$ cat src/rtl/vmem_port_pkg.sv
// Shared constants and types for the CPU-side video-memory access port.
// Port offsets are relative to the 8-aligned base of the port window.
package vmem_port_pkg;

  localparam logic [2:0] OFS_PTR_LO  = 3'd0;
  localparam logic [2:0] OFS_PTR_HI  = 3'd1;
  localparam logic [2:0] OFS_DATA    = 3'd2;
  localparam logic [2:0] OFS_STRIDE  = 3'd3;
  localparam logic [2:0] OFS_CNT_LO  = 3'd4;
  localparam logic [2:0] OFS_CNT_HI  = 3'd5;
  localparam logic [2:0] OFS_CMD     = 3'd6;
  localparam logic [2:0] OFS_FILLVAL = 3'd7;

  localparam int unsigned CMD_START    = 0;
  localparam int unsigned CMD_ABORT    = 1;
  localparam int unsigned STAT_BUSY    = 0;
  localparam int unsigned STAT_OVERRUN = 1;

  typedef enum logic {
    StIdle,
    StFill
  } state_e;

endpackage

$ cat src/rtl/vmem_cpu_port_if.sv
// CPU port bus plus video-RAM write/read ports of the access port.
// The slave modport is the port block; master is its environment.
interface vmem_cpu_port_if #(
  parameter int unsigned ADDR_W = 16,
  parameter int unsigned DATA_W = 8
);
  logic [7:0]        port_id;
  logic              write_strobe;
  logic              read_strobe;
  logic [7:0]        out_port;
  logic [7:0]        in_data;
  logic              mem_we;
  logic [ADDR_W-1:0] mem_wr_addr;
  logic [DATA_W-1:0] mem_wdata;
  logic [ADDR_W-1:0] mem_rd_addr;
  logic [DATA_W-1:0] mem_rd_data;
  logic              busy;
  logic              done;

  modport slave (
    input  port_id, write_strobe, read_strobe, out_port, mem_rd_data,
    output in_data, mem_we, mem_wr_addr, mem_wdata, mem_rd_addr, busy, done
  );

  modport master (
    output port_id, write_strobe, read_strobe, out_port, mem_rd_data,
    input  in_data, mem_we, mem_wr_addr, mem_wdata, mem_rd_addr, busy, done
  );
endinterface

$ cat src/rtl/vmem_cpu_port.sv
// CPU-side video-memory port: strided pointer, data read/write with advance,
// and a fill engine that streams one write per cycle from a loaded count.
module vmem_cpu_port
  import vmem_port_pkg::*;
#(
  parameter int unsigned ADDR_W    = 16,
  parameter int unsigned DATA_W    = 8,
  parameter logic [7:0]  BASE_PORT = 8'h20
) (
  input logic            clk,
  input logic            rst,
  vmem_cpu_port_if.slave bus
);

  state_e            st_q, st_d;
  logic [ADDR_W-1:0] ptr_q, ptr_d, ptr_step;
  logic [7:0]        stride_q, stride_d;
  logic [15:0]       cnt_q, cnt_d;
  logic [DATA_W-1:0] fillval_q, fillval_d;
  logic              ovr_q, ovr_d;
  logic              we_q, we_d;
  logic [ADDR_W-1:0] waddr_q, waddr_d;
  logic [DATA_W-1:0] wdata_q, wdata_d;
  logic              busy_q, busy_d;
  logic              done_q, done_d;

  logic       in_win, wr_hit, rd_hit, abort, fill_step;
  logic [2:0] ofs;
  logic [7:0] in_data_c;

  assign ofs      = bus.port_id[2:0];
  assign in_win   = (bus.port_id[7:3] == BASE_PORT[7:3]);
  assign wr_hit   = bus.write_strobe & in_win;
  assign rd_hit   = bus.read_strobe & in_win;
  assign abort    = wr_hit && (ofs == OFS_CMD) && bus.out_port[CMD_ABORT];
  assign ptr_step = ptr_q + ADDR_W'(stride_q);

  always_comb begin
    st_d      = st_q;
    ptr_d     = ptr_q;
    stride_d  = stride_q;
    cnt_d     = cnt_q;
    fillval_d = fillval_q;
    ovr_d     = ovr_q;
    we_d      = 1'b0;
    waddr_d   = waddr_q;
    wdata_d   = wdata_q;
    busy_d    = 1'b0;
    done_d    = 1'b0;
    fill_step = 1'b0;

    if (wr_hit) begin
      if (busy_q) begin
        // Only CMD is live during a fill; abort is handled below.
        if (ofs != OFS_CMD) ovr_d = 1'b1;
      end else begin
        unique case (ofs)
          OFS_PTR_LO:  ptr_d[7:0] = bus.out_port;
          OFS_PTR_HI:  ptr_d[ADDR_W-1:8] = bus.out_port[ADDR_W-9:0];
          OFS_DATA: begin
            we_d    = 1'b1;
            waddr_d = ptr_q;
            wdata_d = bus.out_port[DATA_W-1:0];
            ptr_d   = ptr_step;
          end
          OFS_STRIDE:  stride_d = bus.out_port;
          OFS_CNT_LO:  cnt_d[7:0] = bus.out_port;
          OFS_CNT_HI:  cnt_d[15:8] = bus.out_port;
          OFS_CMD: begin
            if (bus.out_port[CMD_START] && !bus.out_port[CMD_ABORT]) begin
              if (cnt_q == 16'd0) done_d = 1'b1;
              else                fill_step = 1'b1;
            end
          end
          OFS_FILLVAL: fillval_d = bus.out_port[DATA_W-1:0];
        endcase
      end
    end

    if (rd_hit && !busy_q && (ofs == OFS_DATA)) ptr_d = ptr_step;
    if (rd_hit && (ofs == OFS_CMD)) ovr_d = 1'b0;

    if (st_q == StFill) begin
      if (abort) st_d = StIdle;
      else       fill_step = 1'b1;
    end

    // The start strobe itself issues the first fill write.
    if (fill_step) begin
      we_d    = 1'b1;
      waddr_d = ptr_q;
      wdata_d = fillval_q;
      ptr_d   = ptr_step;
      cnt_d   = cnt_q - 16'd1;
      busy_d  = 1'b1;
      if (cnt_q == 16'd1) begin
        st_d   = StIdle;
        done_d = 1'b1;
      end else begin
        st_d = StFill;
      end
    end
  end

  always_ff @(posedge clk or posedge rst) begin
    if (rst) begin
      st_q      <= StIdle;
      ptr_q     <= '0;
      stride_q  <= 8'd1;
      cnt_q     <= '0;
      fillval_q <= '0;
      ovr_q     <= 1'b0;
      we_q      <= 1'b0;
      waddr_q   <= '0;
      wdata_q   <= '0;
      busy_q    <= 1'b0;
      done_q    <= 1'b0;
    end else begin
      st_q      <= st_d;
      ptr_q     <= ptr_d;
      stride_q  <= stride_d;
      cnt_q     <= cnt_d;
      fillval_q <= fillval_d;
      ovr_q     <= ovr_d;
      we_q      <= we_d;
      waddr_q   <= waddr_d;
      wdata_q   <= wdata_d;
      busy_q    <= busy_d;
      done_q    <= done_d;
    end
  end

  always_comb begin
    in_data_c = '0;
    if (in_win) begin
      unique case (ofs)
        OFS_DATA: in_data_c[DATA_W-1:0] = bus.mem_rd_data;
        OFS_CMD: begin
          in_data_c[STAT_BUSY]    = busy_q;
          in_data_c[STAT_OVERRUN] = ovr_q;
        end
        default: in_data_c = '0;
      endcase
    end
  end

  assign bus.in_data     = in_data_c;
  assign bus.mem_we      = we_q;
  assign bus.mem_wr_addr = waddr_q;
  assign bus.mem_wdata   = wdata_q;
  assign bus.mem_rd_addr = ptr_q;
  assign bus.busy        = busy_q;
  assign bus.done        = done_q;

endmodule

$ cat src/flat_wrapper.sv
// flat-port wrapper written by rule: the top's interface ports become plain ports
module vmem_cpu_port_flat import vmem_port_pkg::*;
#(
  parameter int unsigned ADDR_W    = 16,
  parameter int unsigned DATA_W    = 8,
  parameter logic [7:0]  BASE_PORT = 8'h20
)
  (clk, rst, bus_port_id, bus_write_strobe, bus_read_strobe, bus_out_port, bus_mem_rd_data, bus_in_data, bus_mem_we, bus_mem_wr_addr, bus_mem_wdata, bus_mem_rd_addr, bus_busy, bus_done);
  vmem_cpu_port_if #(.ADDR_W(ADDR_W), .DATA_W(DATA_W)) bus_i ();
  input logic clk;
  input logic rst;
  input wire logic [$bits(bus_i.port_id)-1:0] bus_port_id;
  input wire logic [$bits(bus_i.write_strobe)-1:0] bus_write_strobe;
  input wire logic [$bits(bus_i.read_strobe)-1:0] bus_read_strobe;
  input wire logic [$bits(bus_i.out_port)-1:0] bus_out_port;
  input wire logic [$bits(bus_i.mem_rd_data)-1:0] bus_mem_rd_data;
  output wire logic [$bits(bus_i.in_data)-1:0] bus_in_data;
  output wire logic [$bits(bus_i.mem_we)-1:0] bus_mem_we;
  output wire logic [$bits(bus_i.mem_wr_addr)-1:0] bus_mem_wr_addr;
  output wire logic [$bits(bus_i.mem_wdata)-1:0] bus_mem_wdata;
  output wire logic [$bits(bus_i.mem_rd_addr)-1:0] bus_mem_rd_addr;
  output wire logic [$bits(bus_i.busy)-1:0] bus_busy;
  output wire logic [$bits(bus_i.done)-1:0] bus_done;
  assign bus_i.port_id = bus_port_id;
  assign bus_i.write_strobe = bus_write_strobe;
  assign bus_i.read_strobe = bus_read_strobe;
  assign bus_i.out_port = bus_out_port;
  assign bus_i.mem_rd_data = bus_mem_rd_data;
  assign bus_in_data = bus_i.in_data;
  assign bus_mem_we = bus_i.mem_we;
  assign bus_mem_wr_addr = bus_i.mem_wr_addr;
  assign bus_mem_wdata = bus_i.mem_wdata;
  assign bus_mem_rd_addr = bus_i.mem_rd_addr;
  assign bus_busy = bus_i.busy;
  assign bus_done = bus_i.done;
  vmem_cpu_port #(.ADDR_W(ADDR_W), .DATA_W(DATA_W), .BASE_PORT(BASE_PORT)) u_core (.clk(clk), .rst(rst), .bus(bus_i));
endmodule
$ cat config.mk
export PLATFORM = ihp-sg13g2
export DESIGN_NAME = vmem_cpu_port_flat
export DESIGN_NICKNAME = d
export VERILOG_FILES = /design/src/rtl/vmem_port_pkg.sv /design/src/rtl/vmem_cpu_port_if.sv /design/src/rtl/vmem_cpu_port.sv /design/src/flat_wrapper.sv
export SDC_FILE = /design/constraint.sdc
export NUM_CORES = 1
export LEC_CHECK = 0
export BUFFER_PORTS_ARGS = -buffer_cell sg13g2_buf_2
export CAP_MARGIN = 10
export CORE_MARGIN = 20
export CORE_UTILIZATION = 50
export CTS_BUF_LIST = sg13g2_buf_4 sg13g2_buf_8
export DETAILED_ROUTE_END_ITERATION = 8
export HOLD_SLACK_MARGIN = 0.12
export PLACE_DENSITY = 0.74
export RECOVER_POWER = 50
export SKIP_LAST_GASP = 1
export SYNTH_ARGS = -nofsm -noshare
export SYNTH_HDL_FRONTEND = slang
export SYNTH_SLANG_ARGS = --single-unit
$ cat constraint.sdc
create_clock -name clk -period 2.1 [get_ports clk]
set_input_delay 0.42 -clock clk [delete_from_list [all_inputs] [get_ports clk]]
set_output_delay 0.42 -clock clk [all_outputs]
set_load 0.02 [all_outputs]
Word-level counts from Yosys, hierarchy flattened --
Cells that the tools add are included.
Word-level totals: logic and storage cells 107, flip-flop bits (word level) 77, bits of input ports 28
Operators by class: bitwise gates (word level) 3, reduce and logical (&&, ||, !) cells 28, eq/ne operators 12, muxes and demuxes 49, add/subtract/negate cells 2
Operators by type and width (number):
- $mux W16 | 11
- $mux W8 | 7
- $pmux W8 S2 | 2
- $mux W1 | 27
- $reduce_and A3 Y1 | 8
- $add A16 B8 Y16 | 1
- $eq A16 B1 Y1 const B | 1
- $logic_not A16 Y1 | 1
- $sub A16 B1 Y16 const B | 1
- $reduce_bool A2 Y1 | 7
- $eq A3 B3 Y1 const B | 4
- $reduce_bool A4 Y1 | 2
- $eq A3 B2 Y1 const B | 2
- $logic_and A1 B1 Y1 | 6
- $mux W6 | 1
- $ne A3 B3 Y1 const B | 2
- $eq A5 B3 Y1 const B | 1
- $pmux W2 S2 | 1
- $eq A3 B1 Y1 const B | 1
- $logic_not A3 Y1 | 1
- $reduce_bool A3 Y1 | 1
- $and A1 B1 Y1 | 2
- $logic_not A1 Y1 | 2
- $ne A2 B2 Y1 const B | 1
- $not A1 Y1 | 1

Logic depth before layout (Yosys ltp) --
Gate-level depths: netlist of the first run.
depth in word-level cells 10, mapped depth 12

Worst setup path after synthesis of the first run --
OpenSTA, ideal clock, no wires.
kind input to register, from input port bus_port_id[4], to register u_core.cnt_q[14], cell stages on the path 10, library setup time 129 ps, data required time 1971 ps, slack 304 ps, arrival 1667 ps, cells stage by stage or4_1 -> nor3_2 -> and3_2 -> a21oi_2 -> buf_8 -> inv_8 -> nand4_1 -> nor3_2 -> mux2_1 -> o21ai_1
On the way: word-level cells in the longest chain between the ends 8
RTL lines:
- from (decl) | line flat_wrapper.sv:12 | input wire logic [$bits(bus_i.port_id)-1:0] bus_port_id;
- $eq A5 B3 Y1 (*) | line vmem_cpu_port.sv:32 | assign in_win = (bus.port_id[7:3] == BASE_PORT[7:3]);
- $and A1 B1 Y1 (*) | line vmem_cpu_port.sv:33 | assign wr_hit = bus.write_strobe & in_win;
- $logic_and A1 B1 Y1 (2 in a row) | line vmem_cpu_port.sv:35 | assign abort = wr_hit && (ofs == OFS_CMD) && bus.out_port[CMD_ABORT];
- $mux W1 | line vmem_cpu_port.sv:84 | if (abort) st_d = StIdle;
- $mux W1 | line vmem_cpu_port.sv:83 | if (st_q == StFill) begin
- $ne A2 B2 Y1 (no source line) or $reduce_bool A2 Y1 (tied branches)
- $reduce_and A3 Y1 (no source line)
- to (signal assigned) | line vmem_cpu_port.sv:122 | cnt_q <= cnt_d;
- to (decl) | line vmem_cpu_port.sv:18 | logic [15:0] cnt_q, cnt_d;
Every way passes the cells marked *; elsewhere a longest branch is shown, timed or not. A chain may end at the register's enable or synchronous reset.

Worst setup path after layout of the first run --
from register u_core.ptr_q[0], in the netlist u_core.bus.mem_rd_addr[0], to register u_core.ptr_q[13], in the netlist u_core.bus.mem_rd_addr[13]
On the way: word-level cells in the longest chain between the ends 6
RTL lines:
- from (decl) | line vmem_cpu_port.sv:16 | logic [ADDR_W-1:0] ptr_q, ptr_d, ptr_step;
- from (signal assigned) | line vmem_cpu_port.sv:120 | ptr_q <= ptr_d;
- $add A16 B8 Y16 (*) | line vmem_cpu_port.sv:36 | assign ptr_step = ptr_q + ADDR_W'(stride_q);
- $pmux W8 S2 | line vmem_cpu_port.sv:57 | unique case (ofs)
- $mux W16 | line vmem_cpu_port.sv:53 | if (busy_q) begin
- $mux W16 | line vmem_cpu_port.sv:52 | if (wr_hit) begin
- $mux W16 | line vmem_cpu_port.sv:80 | if (rd_hit && !busy_q && (ofs == OFS_DATA)) ptr_d = ptr_step;
- $mux W16 (*) | line vmem_cpu_port.sv:89 | if (fill_step) begin
Every way passes the cells marked *; elsewhere a longest branch is shown, timed or not. The select of a mux whose other input is x is not followed.

==> impl_results.rst, run 1 <==
.. list-table::
   :header-rows: 1

   * - Metric
     - Value
   * - Outcome
     - finished with violations
   * - Violated checks
     - fanout limit
   * - Endpoint arrival time on the critical path
     - roughly 2100 ps
   * - Flops & latches, synth
     - 77
   * - Syn Area/Cell
     - about 17 sq um
   * - Critical path required time
     - ~2300 ps
   * - Clock tree from TritonCTS
     - done
   * - Total GRT Usage
     - 8.107%
   * - Via count
     - 3,750
   * - Worst Hold Depth
     - 2
   * - Vias in the first global route
     - 3,660
   * - Biggest fanout along the worst timing path
     - 8
   * - DR pass1 iterations
     - 4
   * - Post-CTS clock slew at the launch and capture registers of the worst setup and hold paths
     - 30 ps
   * - RSZ-0062 raised after global routing
     - no
   * - Minimum clock period after layout
     - between 1500 and 2000 ps
   * - Initial DRC Count
     - 225
   * - Post-CTS Hold Fix Bufs
     - 0
   * - Worst slew margin relative to its limit
     - a little over four fifths
   * - Nature of the critical path endpoint
     - register
   * - Synth top area cells
     - sg13g2_dfrbpq_1 48%, sg13g2_mux2_1 10%, sg13g2_o21ai_1 5.0%
   * - Wire length of the first global-routing pass
     - ~25,000 um
   * - Core Rows
     - 32
   * - Htree depth
     - 4
   * - Share of layout cells above drive strength 1
     - 13.89%
   * - Source-to-sink clock delay at the later pin of the worst-skew pair
     - between 300 and 400 ps
   * - Fmax achieved
     - approximately 0.54 GHz
   * - Remaining routing DRC violations
     - 0
   * - Tap cell count
     - 0
   * - Worst setup slack for register-to-register paths
     - approximately 250 ps
   * - Simple-gate area share of the yosys netlist
     - between 10% and 20%
   * - Hold EP
     - u_core.fillval_q[2]
   * - Placed standard-cell area
     - approximately 8500 sq um
   * - Number of antenna violations at the first check in global routing
     - 0
   * - Share of the yosys chip area belonging to registers
     - 48.21%
   * - Post-synthesis compound-gate area fraction
     - between 10% and 20%
   * - Gates resized, CTS repair
     - 0
   * - Worst Skew
     - 6.290 ps
   * - Element type at the critical path start
     - register
   * - Multiplexer share of the synthesized area
     - between 10% and 20%
   * - Post-synth top area cell
     - sg13g2_dfrbpq_1
   * - Post-synthesis instance area
     - about 7800 sq um
   * - Post-synth top flop
     - sg13g2_dfrbpq_1
   * - Pin count of the biggest net entering global routing
     - 17
   * - Number of CTS-inserted buffers
     - 17
   * - Max cap viols
     - 0
   * - Number of top-level pins
     - 79
   * - Pwr/cell area
     - 652.2 nW/um^2
   * - Number of slew-limit violations in the final report
     - 0
   * - Count of endpoints failing hold in the final timing report
     - 0
   * - Launch point of the worst reg-to-reg path
     - u_core.bus.mem_rd_addr[0]
   * - Largest vdd supply drop
     - ~0.0098 V
   * - CTS root buffer
     - sg13g2_buf_4
   * - Total Die Area
     - roughly 27,000 sq um
   * - Period utilisation layout
     - 88.02%
   * - Worst hold margin
     - between 200 and 300 ps
   * - Port Buf Inserts
     - between 70 and 80
   * - Number of different library cells in the post-synthesis netlist
     - 37
   * - Total power draw
     - 5.801 mW
   * - Setup violations, final
     - 0
   * - Xor and xnor area share after synthesis
     - under 10%
   * - Post-route antenna net violation count
     - 0
   * - Drt total wl
     - between 15,000 and 20,000 um
   * - Max-fanout violation count
     - 1
   * - Setup Fix Bufs, Post-CTS
     - 0
   * - Num Clock Sinks
     - 77
   * - Worst hold path startpoint
     - u_core.fillval_q[2]
   * - Avg Vias per Cell
     - 6.510
   * - Detailed-route wire length per cell
     - about 28 um
   * - Signed area change from the synthesized netlist to the final layout
     - 13.66%
   * - Leading cell type by number of instances after synthesis
     - sg13g2_dfrbpq_1
   * - Antenna diode count
     - 0
   * - Final net count
     - 603
   * - Number of inserted filler cells in the final layout
     - ~810
   * - Die extent in y
     - 165.1 um
   * - Post-Synthesis Cells
     - 460
   * - Critical Setup Path Class
     - register to register
   * - Placer's final routability congestion estimate
     - 0.4816
   * - Detail Placement HPWL
     - approximately 12,000 um
   * - Nets in the synthesized netlist
     - just under 500
   * - Die X
     - between 150 and 200 um
   * - Clock Path Buffers
     - 2
   * - Setup Total Neg Slack
     - 0 ps
   * - Worst Reg2Reg Path Length in Cells
     - 8
   * - Core Region
     - around 15,000 sq um
   * - List of most frequent post-synthesis cells
     - 77 x sg13g2_dfrbpq_1, 45 x sg13g2_mux2_1, 43 x sg13g2_o21ai_1
   * - Total congestion overflow
     - 0
   * - Main combinational cell family by area after synthesis
     - simple AND/OR/NAND/NOR gates
   * - Type of the worst min-delay path
     - register to register
   * - Yosys warning total
     - 1
   * - Leakage
     - ~440 nW
   * - Initial standard-cell utilization of the core
     - about half
   * - Slew at the pin closest to its max-slew limit
     - 405.1 ps
   * - Synth top area share
     - between 40% and 50%
   * - RR Endpoint
     - u_core.bus.mem_rd_addr[13]
   * - Post-Layout Inst Area
     - approximately 8900 sq um
==> how the worst max path moves through the flow <==
stage | slack [ps] | cells after the start | startpoint | endpoint
after CTS | 260 | 8 | u_core.bus.mem_rd_addr[0] | u_core.bus.mem_rd_addr[13]
after global routing | 60 | 8 | u_core.bus.mem_rd_addr[0] | u_core.bus.mem_rd_addr[15]
after global placement | 100 | 8 | bus_port_id[4] | u_core.bus.mem_wdata[6]
final | 250 | 8 | u_core.bus.mem_rd_addr[0] | u_core.bus.mem_rd_addr[13]
after detailed placement | 70 | 8 | bus_port_id[4] | u_core.bus.mem_wr_addr[4]
after floorplan | 130 | 1 | rst | u_core.bus.busy
==> power breakdown <==
part | switching (mW) | internal, mW
registers | 0.297 | 2.70
logic | 1.04 | 0.788
clock network | 0.392 | 0.578
==> cell families (layout without fill, tap and decap cells) <==
group / count (synthesis) / count (layout)
xor+xnor: 6 / 6
flops: 77 / 77
buf+inv: 69 / 185
simple gates: 154 / 154
mux: 45 / 45
compound gates: 109 / 109
==> area by class of cell <==
cell class | count | area, sq um | area share [%]
Sequential cell | 77 | 3772 | 42.41
Inverter | 33 | 192.3 | 2.162
Multi-Input combinational cell | 314 | 3464 | 38.94
Timing Repair Buffer | 132 | 1058 | 11.89
Clock inverter | 3 | 16.33 | 0.1836
Clock buffer | 17 | 391.9 | 4.406
==> placed cells by master (no fill, tap or decap), types with 2 or more instances in the layout <==
master,n
sg13g2_mux2_1,45
sg13g2_dfrbpq_1,77
sg13g2_nor2b_1,3
sg13g2_nand3_1,19
sg13g2_and2_1,17
sg13g2_buf_8,16
sg13g2_a21o_1,10
sg13g2_xor2_1,4
sg13g2_nand2_1,33
sg13g2_nor2_1,22
sg13g2_a22oi_1,20
sg13g2_xnor2_1,2
sg13g2_or2_1,7
sg13g2_a221oi_1,12
sg13g2_inv_1,35
sg13g2_nor3_1,9
sg13g2_nand3b_1,3
sg13g2_nor4_1,6
sg13g2_or3_1,2
sg13g2_o21ai_1,43
sg13g2_nand2b_1,9
sg13g2_buf_2,55
sg13g2_and4_1,5
sg13g2_buf_1,77
sg13g2_and3_1,3
sg13g2_nand4_1,7
sg13g2_a21oi_1,23
sg13g2_or4_1,3
==> per-stage QoR <==
step           instances  setup WS [ps]  utilization (%)
5_1_grt              576          64.79            58.92
3_3_place_gp         556          102.0            56.57
3_5_place_dp         556          74.98            56.57
6_report             576          251.7            58.92
2_1_floorplan        460          134.3                -
4_1_cts              576          263.6            59.28
==> layer usage <==
layer	part of all wire, %	global-route usage [%]	vias to the layer above	wire, um
Metal5	0.0062	0	-	1
Metal4	4.8	0	2	765
Metal3	42	12.08	106	6751
Metal2	53	21.41	1720	8523
Metal1	-	-	1922	-
==> sequential cells by signal (all words and copies together) (netlist names), 8 cells and up <==
name                    flops
u_core.bus.mem_wr_addr     16
u_core.stride_q             8
u_core.fillval_q            8
u_core.cnt_q               16
u_core.bus.mem_wdata        8
u_core.bus.mem_rd_addr     16
==> worst max-delay path: stages, from the launching register on <==
cell	delay, ps
sg13g2_dfrbpq_1	210
sg13g2_nand2b_1	150
sg13g2_o21ai_1	230
sg13g2_a21o_1	190
sg13g2_a221oi_1	110
sg13g2_o21ai_1	360
sg13g2_nand4_1	220
sg13g2_a21o_1	160
sg13g2_a22oi_1	90
Power figures use the tool's default switching activity.
==> run 2: changes to the inputs <==
- ABC_AREA: not set -> 1
- CTS_CLUSTER_SIZE: not set -> 4
- PLACE_DENSITY: 0.74 -> 0.75
- TNS_END_PERCENT: not set -> 20
==> run 2 against run 1 <==
The run still ends with fanout limit unresolved; first-iteration DRC count grew 1.3%; register-to-register slack got worse by 100 ps; routed wire length is 6.0% lower; critical endpoint is now u_core.bus.mem_rd_addr[3]; setup slack worse by 100 ps; die area shrank 5.6%; global-route usage decreased by 0.10 points; design area is 3.3% lower; synthesized area down 7.3%; sequential power fell by 20%; fmax shrank 5.3%; critical path depth grew 9; synthesized cell count up 4.6%.
==> impl_results.rst, run 2 <==
.. list-table::
   :header-rows: 1

   * - Metric
     - Value
   * - Leakage
     - 388.4 nW (-11%)
   * - Cell repeated most along the worst path
     - sg13g2_inv_1
   * - Syn Area/Cell
     - 15.08 sq um (-11%)
   * - Pwr/cell area
     - 463.3 nW/um^2 (-29%)
   * - Number of top-level pins
     - 79 (unchanged)
   * - List of most frequent post-synthesis cells
     - 77 x sg13g2_dfrbpq_1, 71 x sg13g2_nand2_1, 58 x sg13g2_nor2_1
   * - Post-CTS clock slew at the launch and capture registers of the worst setup and hold paths
     - 40 ps (about the same)
   * - Number of different library cells in the post-synthesis netlist
     - 30 (-19%)
   * - Number of CTS-inserted buffers
     - 17 (unchanged)
   * - Pin count of the biggest net entering global routing
     - 17 (unchanged)
   * - Num Clock Sinks
     - 77 (unchanged)
   * - Type of the worst min-delay path
     - primary input to register
   * - Detail Placement HPWL
     - 12,040 um (-3.6%)
   * - Commonest non-fill, non-tap cells in the layout
     - 76 x sg13g2_dfrbpq_1, 71 x sg13g2_nand2_1, 67 x sg13g2_buf_2, 67 x sg13g2_buf_1, 58 x sg13g2_nor2_1
   * - Final net count
     - 644 (+6.8%)
   * - Minimum clock period after layout
     - 1952 ps (+104.1 ps)
   * - Core Region
     - 14,060 sq um (-6.9%)
   * - Delay contributed by the slowest stage of the critical path
     - 210 ps (-150 ps)
   * - Placer's final routability congestion estimate
     - 0.4970 (+3.2%)
   * - Endpoint arrival time on the critical path
     - 2160 ps (+110 ps)
   * - Critical Path Slowest Stage Cell
     - sg13g2_dfrbpq_1
   * - Biggest fanout along the worst timing path
     - 8 (unchanged)
   * - Largest vdd supply drop
     - 0.008168 V (-16%)
   * - Metal3 Wirelength
     - 5944 um (-12%)
   * - Yosys warning total
     - 1 (unchanged)
   * - Crit-path cells
     - inv_1 -> nand3_1 -> nor2_1 -> inv_1 -> nor2_1 -> inv_1 -> nor2_1 -> inv_1 -> nand3b_1 -> nand2_2 -> buf_1 -> inv_1 -> nand2b_1 -> nand2_2 -> buf_2 -> nand2_1 -> o21ai_1
   * - Initial standard-cell utilization of the core
     - 51.57% (-0.26 points)
   * - Htree depth
     - 4 (unchanged)
   * - Setup Total Neg Slack
     - 0 ps (unchanged)
   * - Share of layout cells above drive strength 1
     - 17.18% (+3.3 points)
   * - Flops & latches, synth
     - 77 (unchanged)
   * - Most common cell after layout, fill and taps aside
     - sg13g2_dfrbpq_1
   * - Worst setup slack for register-to-register paths
     - 150 ps (-100 ps)
   * - CTS root buffer
     - sg13g2_buf_4
   * - Violated checks
     - fanout limit
   * - Wire length of the first global-routing pass
     - 23,390 um (-4.6%)
   * - Outcome
     - finished with violations
   * - Count of endpoints failing hold in the final timing report
     - 0 (unchanged)
   * - Clock tree from TritonCTS
     - done
   * - Port Buf Inserts
     - 78 (unchanged)
   * - Total power draw
     - 3.983 mW (-31%)
   * - Post-synth top flop
     - sg13g2_dfrbpq_1
   * - Initial DRC Count
     - 228 (+1.3%)
   * - Clock Path Buffers
     - 2 (unchanged)
   * - Period utilisation layout
     - 92.97% (+5.0 points)
   * - Element type at the critical path start
     - register
   * - Detailed-route wire length per cell
     - 24.44 um (-12%)
   * - DR pass1 iterations
     - 5 (+1)
   * - Total GRT Usage
     - 8.005% (-0.10 points)
   * - Drt total wl
     - 15,080 um (-6.0%)
   * - Post-Layout Inst Area
     - 8597 sq um (-3.3%)
   * - Source-to-sink clock delay at the later pin of the worst-skew pair
     - 340 ps (about the same)
   * - Remaining routing DRC violations
     - 0 (unchanged)
   * - Worst slew margin relative to its limit
     - 89.71% (+5.9 points)
   * - Worst Skew
     - 3.826 ps (-2.464 ps)
   * - Tap cell count
     - 0 (unchanged)
   * - Antenna diode count
     - 0 (unchanged)
   * - Wire length on Metal2
     - 8360 um (-1.9%)
   * - Nature of the critical path endpoint
     - register
   * - Post-Synthesis Cells
     - 481 (+4.6%)
   * - Slew at the pin closest to its max-slew limit
     - 257.9 ps (-147.2 ps)
   * - Synth top area share
     - 52.02% (+3.8 points)
   * - Post-route antenna net violation count
     - 0 (unchanged)
   * - Setup violations, final
     - 0 (unchanged)
   * - Post-synthesis instance area
     - 7252 sq um (-7.3%)
   * - Leading cell type by number of instances after synthesis
     - sg13g2_dfrbpq_1
   * - RSZ-0062 raised after global routing
     - yes
   * - Die extent in y
     - 160.4 um (-2.8%)
   * - Post-CTS Hold Fix Bufs
     - 0 (unchanged)
   * - Avg Vias per Cell
     - 6.135 (-5.8%)
   * - WL Metal4
     - 773 um (+1.0%)
   * - Synth top area cells
     - sg13g2_dfrbpq_1 52%, sg13g2_nand2_1 7.1%, sg13g2_a21oi_1 6.1%
   * - Nets in the synthesized netlist
     - 509 (+4.3%)
   * - Vias in the first global route
     - 3,596 (-1.7%)
   * - Share of the yosys chip area belonging to registers
     - 52.02% (+3.8 points)
   * - Number of antenna violations at the first check in global routing
     - 0 (unchanged)
   * - Core Rows
     - 31 (-3.1%)
   * - Worst hold margin
     - 280.1 ps (-5.216 ps)
   * - Signed area change from the synthesized netlist to the final layout
     - 18.54%
   * - Placed standard-cell area
     - 8145 sq um (-4.6%)
   * - Via count
     - 3,785 (+0.93%)
   * - Die X
     - 160.4 um (-2.8%)
   * - Critical Setup Path Class
     - register to register
   * - Post-synth top area cell
     - sg13g2_dfrbpq_1
   * - Max-fanout violation count
     - 1 (unchanged)
   * - Critical path required time
     - 2300 ps (about the same)
   * - Number of inserted filler cells in the final layout
     - 747 (-8.2%)
   * - Total Die Area
     - 25,740 sq um (-5.6%)
   * - Number of slew-limit violations in the final report
     - 0 (unchanged)
   * - Total congestion overflow
     - 0 (unchanged)
   * - Max cap viols
     - 0 (unchanged)
   * - Fmax achieved
     - 0.5122 GHz (-5.3%)
run 2: cell types whose count changed in the layout (fill, tap and decap cells not counted), sizes merged, moves of 8 or more:
cell | before | now
a21o | 10 | 2
a21oi | 24 | 50
a221oi | 12 | 1
and2 | 17 | 1
inv | 36 | 55
mux2 | 45 | 4
nand2 | 33 | 84
nand3 | 19 | 36
nor2 | 23 | 61
run 2: cells by family after synthesis:
kind of cell	Yosys count	synth area share, %
flip-flops	77	52.02
XOR/XNOR	11	2.202
AO/OA/AOI/OAI	102	13.33
buffers and inverters	70	6.205
AND/OR/NAND/NOR	217	25.25
multiplexers	4	1.001
run 2: layer usage:
layer	vias to the layer above	global-route usage (%)	part of all wire [%]
Metal1	1930	-	-
Metal3	138	11.34	39
Metal5	-	0	0
Metal4	0	0.07032	5.1
Metal2	1717	21.89	55
run 2: worst max-delay path, delay by kind of cell, from the launching register on:
kind	cells	cell delay (ps)
and+or+nand+nor	9	860
AOI/OAI and AO/OA	1	50
buffers and inverters	7	680
DFF	1	210
run 2: report_power, final:
part           internal (mW)  switching [mW]  total (mW)
combinational          0.245           0.397       0.642
clock                  0.578           0.375       0.953
sequential              2.28           0.109        2.39
run 2: per-stage QoR:
step	setup slack [ps]	utilization, %	std cells
3_3_place_gp	157.8	57.92	587
5_1_grt	-41.16	61.14	617
2_1_floorplan	134.3	-	481
3_5_place_dp	61.27	57.92	587
4_1_cts	51.09	60.83	607
6_report	147.6	61.14	617
run 2: final cells by class:
| type | count | area (sq um) | share of cell area (%) |
|---|---|---|---|
| clock buffer | 17 | 391.9 | 4.559 |
| clock inverter | 3 | 16.33 | 0.1900 |
| inverter | 52 | 290.3 | 3.377 |
| multi-input combinational | 334 | 3030 | 35.25 |
| sequential | 77 | 3774 | 43.90 |
| timing repair buffer | 134 | 1094 | 12.73 |
run 2: final timing paths:
kind | from | endpoint | cells past startpoint
setup / recovery | u_core.cnt_q[0] | u_core.bus.mem_rd_addr[3] | 17
hold / removal | bus_out_port[0] | u_core.stride_q[0] | 2
setup reg to reg | u_core.cnt_q[0] | u_core.bus.mem_rd_addr[3] | 17
hold reg to reg | u_core.fillval_q[0] | u_core.fillval_q[0] | 2
max in group asynchronous | rst | u_core.bus.done | 4
min in group asynchronous | rst | u_core.cnt_q[5] | 3
run 2: repair_timing:
action / in CTS / in global routing
endpoints found under the setup margin: 0 / 16
setup buffers: 0 / 10
resized for setup: 0 / 3
==> run 3: changes to the inputs <==
- PLACE_DENSITY: 0.75 -> 0.86
- RECOVER_POWER: 50 -> not set
==> run 3 against run 2 <==
Critical path depth rose by 2; worst hold slack better by 9.6 ps; setup slack worse by 19 ps; clock skew rose by 4.6 ps; the run still ends with fanout limit unresolved; final cell count fell by 1.6%; clock-buffer cell count unchanged; total power rose by 0.39%; design area fell by 0.42%; global-route usage hardly changed.
==> impl_results.rst, run 3 (synthesis results as in run 2) <==
.. list-table::
   :header-rows: 1

   * - Metric
     - Value
   * - Die extent in y
     - 160.4 um (unchanged)
   * - Most utilized layer in the global route result
     - Metal2
   * - Initial DRC Count
     - 234 (+2.6%)
   * - Detail Placement HPWL
     - 12,240 um (+1.7%)
   * - Die X
     - 160.4 um (unchanged)
   * - RSZ-0062 raised after global routing
     - yes
   * - GR Layer Usage Metal4
     - 0.5274% (+0.46 points)
   * - Max cap viols
     - 0 (unchanged)
   * - Wire length of the first global-routing pass
     - 23,670 um (+1.2%)
   * - Worst slew margin relative to its limit
     - 83.70% (-6.0 points)
   * - Worst Hold Depth
     - 2 (unchanged)
   * - Initial standard-cell utilization of the core
     - 51.57% (unchanged)
   * - Post-layout util
     - 60.88% (-0.26 points)
   * - Port Buf Inserts
     - 78 (unchanged)
   * - Max-fanout violation count
     - 1 (unchanged)
   * - Element type at the critical path start
     - register
   * - Number of antenna violations at the first check in global routing
     - 0 (unchanged)
   * - Tap cell count
     - 0 (unchanged)
   * - Drt total wl
     - 15,130 um (+0.32%)
   * - Biggest fanout along the worst timing path
     - 5 (-3)
   * - Most common cell after layout, fill and taps aside
     - sg13g2_buf_2
   * - Number of CTS-inserted buffers
     - 17 (unchanged)
   * - Pin count of the biggest net entering global routing
     - 17 (unchanged)
   * - Antenna diode count
     - 0 (unchanged)
   * - Fmax achieved
     - 0.5073 GHz (-0.95%)
   * - Total GRT Usage
     - 8.051% (+0.046 points)
   * - Count of endpoints failing hold in the final timing report
     - 0 (unchanged)
   * - Critical path required time
     - 2310 ps (about the same)
   * - Num Clock Sinks
     - 77 (unchanged)
   * - Outcome
     - finished with violations
   * - Worst setup slack for register-to-register paths
     - 130 ps (-20 ps)
   * - Post-CTS Hold Fix Bufs
     - 0 (unchanged)
   * - Post-CTS clock slew at the launch and capture registers of the worst setup and hold paths
     - 30 ps (about the same)
   * - CTS root buffer
     - sg13g2_buf_4
   * - Worst Skew
     - 8.440 ps (+4.614 ps)
   * - RR Endpoint
     - u_core.bus.mem_rd_addr[13]
   * - Period utilisation layout
     - 93.87% (+0.90 points)
   * - Clock tree from TritonCTS
     - done
   * - Worst hold margin
     - 289.7 ps (+9.626 ps)
   * - Hold EP
     - u_core.stride_q[0]
   * - Placer's final routability congestion estimate
     - 0.5073 (+2.1%)
   * - GR Metal3 Demand/Resource
     - 12.06% (+0.71 points)
   * - Slew at the pin closest to its max-slew limit
     - 408.6 ps (+150.7 ps)
   * - Violated checks
     - fanout limit
   * - Number of slew-limit violations in the final report
     - 0 (unchanged)
   * - Largest vdd supply drop
     - 0.006964 V (-15%)
   * - Setup violations, final
     - 0 (unchanged)
   * - Critical Setup Path Class
     - register to register
   * - Post-route antenna net violation count
     - 0 (unchanged)
   * - Minimum clock period after layout
     - 1971 ps (+18.80 ps)
   * - Total Die Area
     - 25,740 sq um (unchanged)
   * - Metal2 track demand over resource
     - 20.71% (-1.2 points)
   * - Core Region
     - 14,060 sq um (unchanged)
   * - Commonest non-fill, non-tap cells in the layout
     - 84 x sg13g2_buf_2, 77 x sg13g2_dfrbpq_1, 71 x sg13g2_nand2_1
   * - Core Rows
     - 31 (unchanged)
   * - DR pass1 iterations
     - 4 (-1)
   * - Via count
     - 3,753 (-0.85%)
   * - Pwr/cell area
     - 467.1 nW/um^2 (+0.81%)
   * - Nature of the critical path endpoint
     - register
   * - Endpoint arrival time on the critical path
     - 2180 ps (+20 ps)
   * - Worst Reg2Reg Path Length in Cells
     - 19 (+2)
   * - Clock Path Buffers
     - 2 (unchanged)
   * - Type of the worst min-delay path
     - primary input to register
   * - Detailed-route wire length per cell
     - 24.92 um (+2.0%)
   * - Leakage
     - 394.4 nW (+1.5%)
   * - Htree depth
     - 4 (unchanged)
   * - Share of layout cells above drive strength 1
     - 20.26% (+3.1 points)
   * - Source-to-sink clock delay at the later pin of the worst-skew pair
     - 340 ps (about the same)
   * - Number of top-level pins
     - 79 (unchanged)
   * - Signed area change from the synthesized netlist to the final layout
     - 18.04%
   * - Total congestion overflow
     - 0 (unchanged)
   * - Vias in the first global route
     - 3,651 (+1.5%)
   * - Launch point of the worst reg-to-reg path
     - u_core.bus.mem_rd_addr[0]
   * - Final net count
     - 634 (-1.6%)
   * - Remaining routing DRC violations
     - 0 (unchanged)
   * - Avg Vias per Cell
     - 6.183 (+0.79%)
   * - Worst hold path startpoint
     - bus_out_port[0]
run 3: cell types whose count changed in the layout (fill, tap and decap cells not counted), sizes merged:
cell	delta
buf	-10
run 3: routing by layer:
layer / routed length [um] / part of all wire, %
Metal5: 15 / 0.099
Metal2: 7958 / 53
Metal3: 6226 / 41
Metal4: 924 / 6.1
run 3: what timing repair did:
item | 4_1_cts | 5_1_grt
endpoints found under the hold margin | 0 | 0
setup buffers | 0 | 2
resized for setup | 0 | 1
endpoints found under the setup margin | 0 | 3
run 3: area by class of cell:
type / instances / area [sq um]
sequential: 77 / 3772
inverter: 52 / 290.3
timing repair buffer: 124 / 1060
multi-input combinational: 334 / 3030
clock buffer: 17 / 391.9
fill: 724 / 5501
clock inverter: 3 / 16.33
run 3: worst max-delay path by stage:
stage | from | to | cells after the start
floorplan | rst | u_core.bus.busy | 1
global placement | bus_port_id[7] | u_core.cnt_q[13] | 12
detailed placement | bus_port_id[7] | u_core.bus.mem_rd_addr[9] | 13
CTS | u_core.bus.mem_rd_addr[0] | u_core.bus.mem_rd_addr[15] | 18
global route | u_core.bus.mem_rd_addr[0] | u_core.bus.mem_rd_addr[15] | 18
finish | u_core.bus.mem_rd_addr[0] | u_core.bus.mem_rd_addr[13] | 19
run 3: stage by stage:
stage	setup TNS (ps)	instances	area [sq um]	worst slack [ps]	power (mW)
floorplan	0	481	7252	134.3	2.799
global placement	0	585	8136	239.7	3.031
detailed placement	0	585	8136	151.0	3.059
CTS	0	605	8544	136.7	4.015
global route	-71.27	607	8560	-36.74	4.161
finish	0	607	8560	128.8	3.998
run 3: worst max-delay path, cell delays in order, from the launching register on:
cell	delay, ps
sg13g2_dfrbpq_1	240
sg13g2_nand2_2	90
sg13g2_o21ai_1	150
sg13g2_nand2_2	80
sg13g2_nand2_2	50
sg13g2_nand2_2	50
sg13g2_nand2_2	50
sg13g2_nand2_2	50
sg13g2_nand2_2	50
sg13g2_nand2_2	70
sg13g2_nand2_2	50
sg13g2_nand3_1	130
sg13g2_nand2_2	70
sg13g2_nand4_1	180
sg13g2_nor3_2	170
sg13g2_buf_1	110
sg13g2_inv_1	40
sg13g2_nand2_1	40
sg13g2_nand3_1	80
sg13g2_a22oi_1	80
run 3: power by group:
part	total, mW	switching [mW]	internal, mW
Combinational	0.655	0.402	0.253
Sequential	2.39	0.111	2.28
Clock	0.954	0.376	0.578
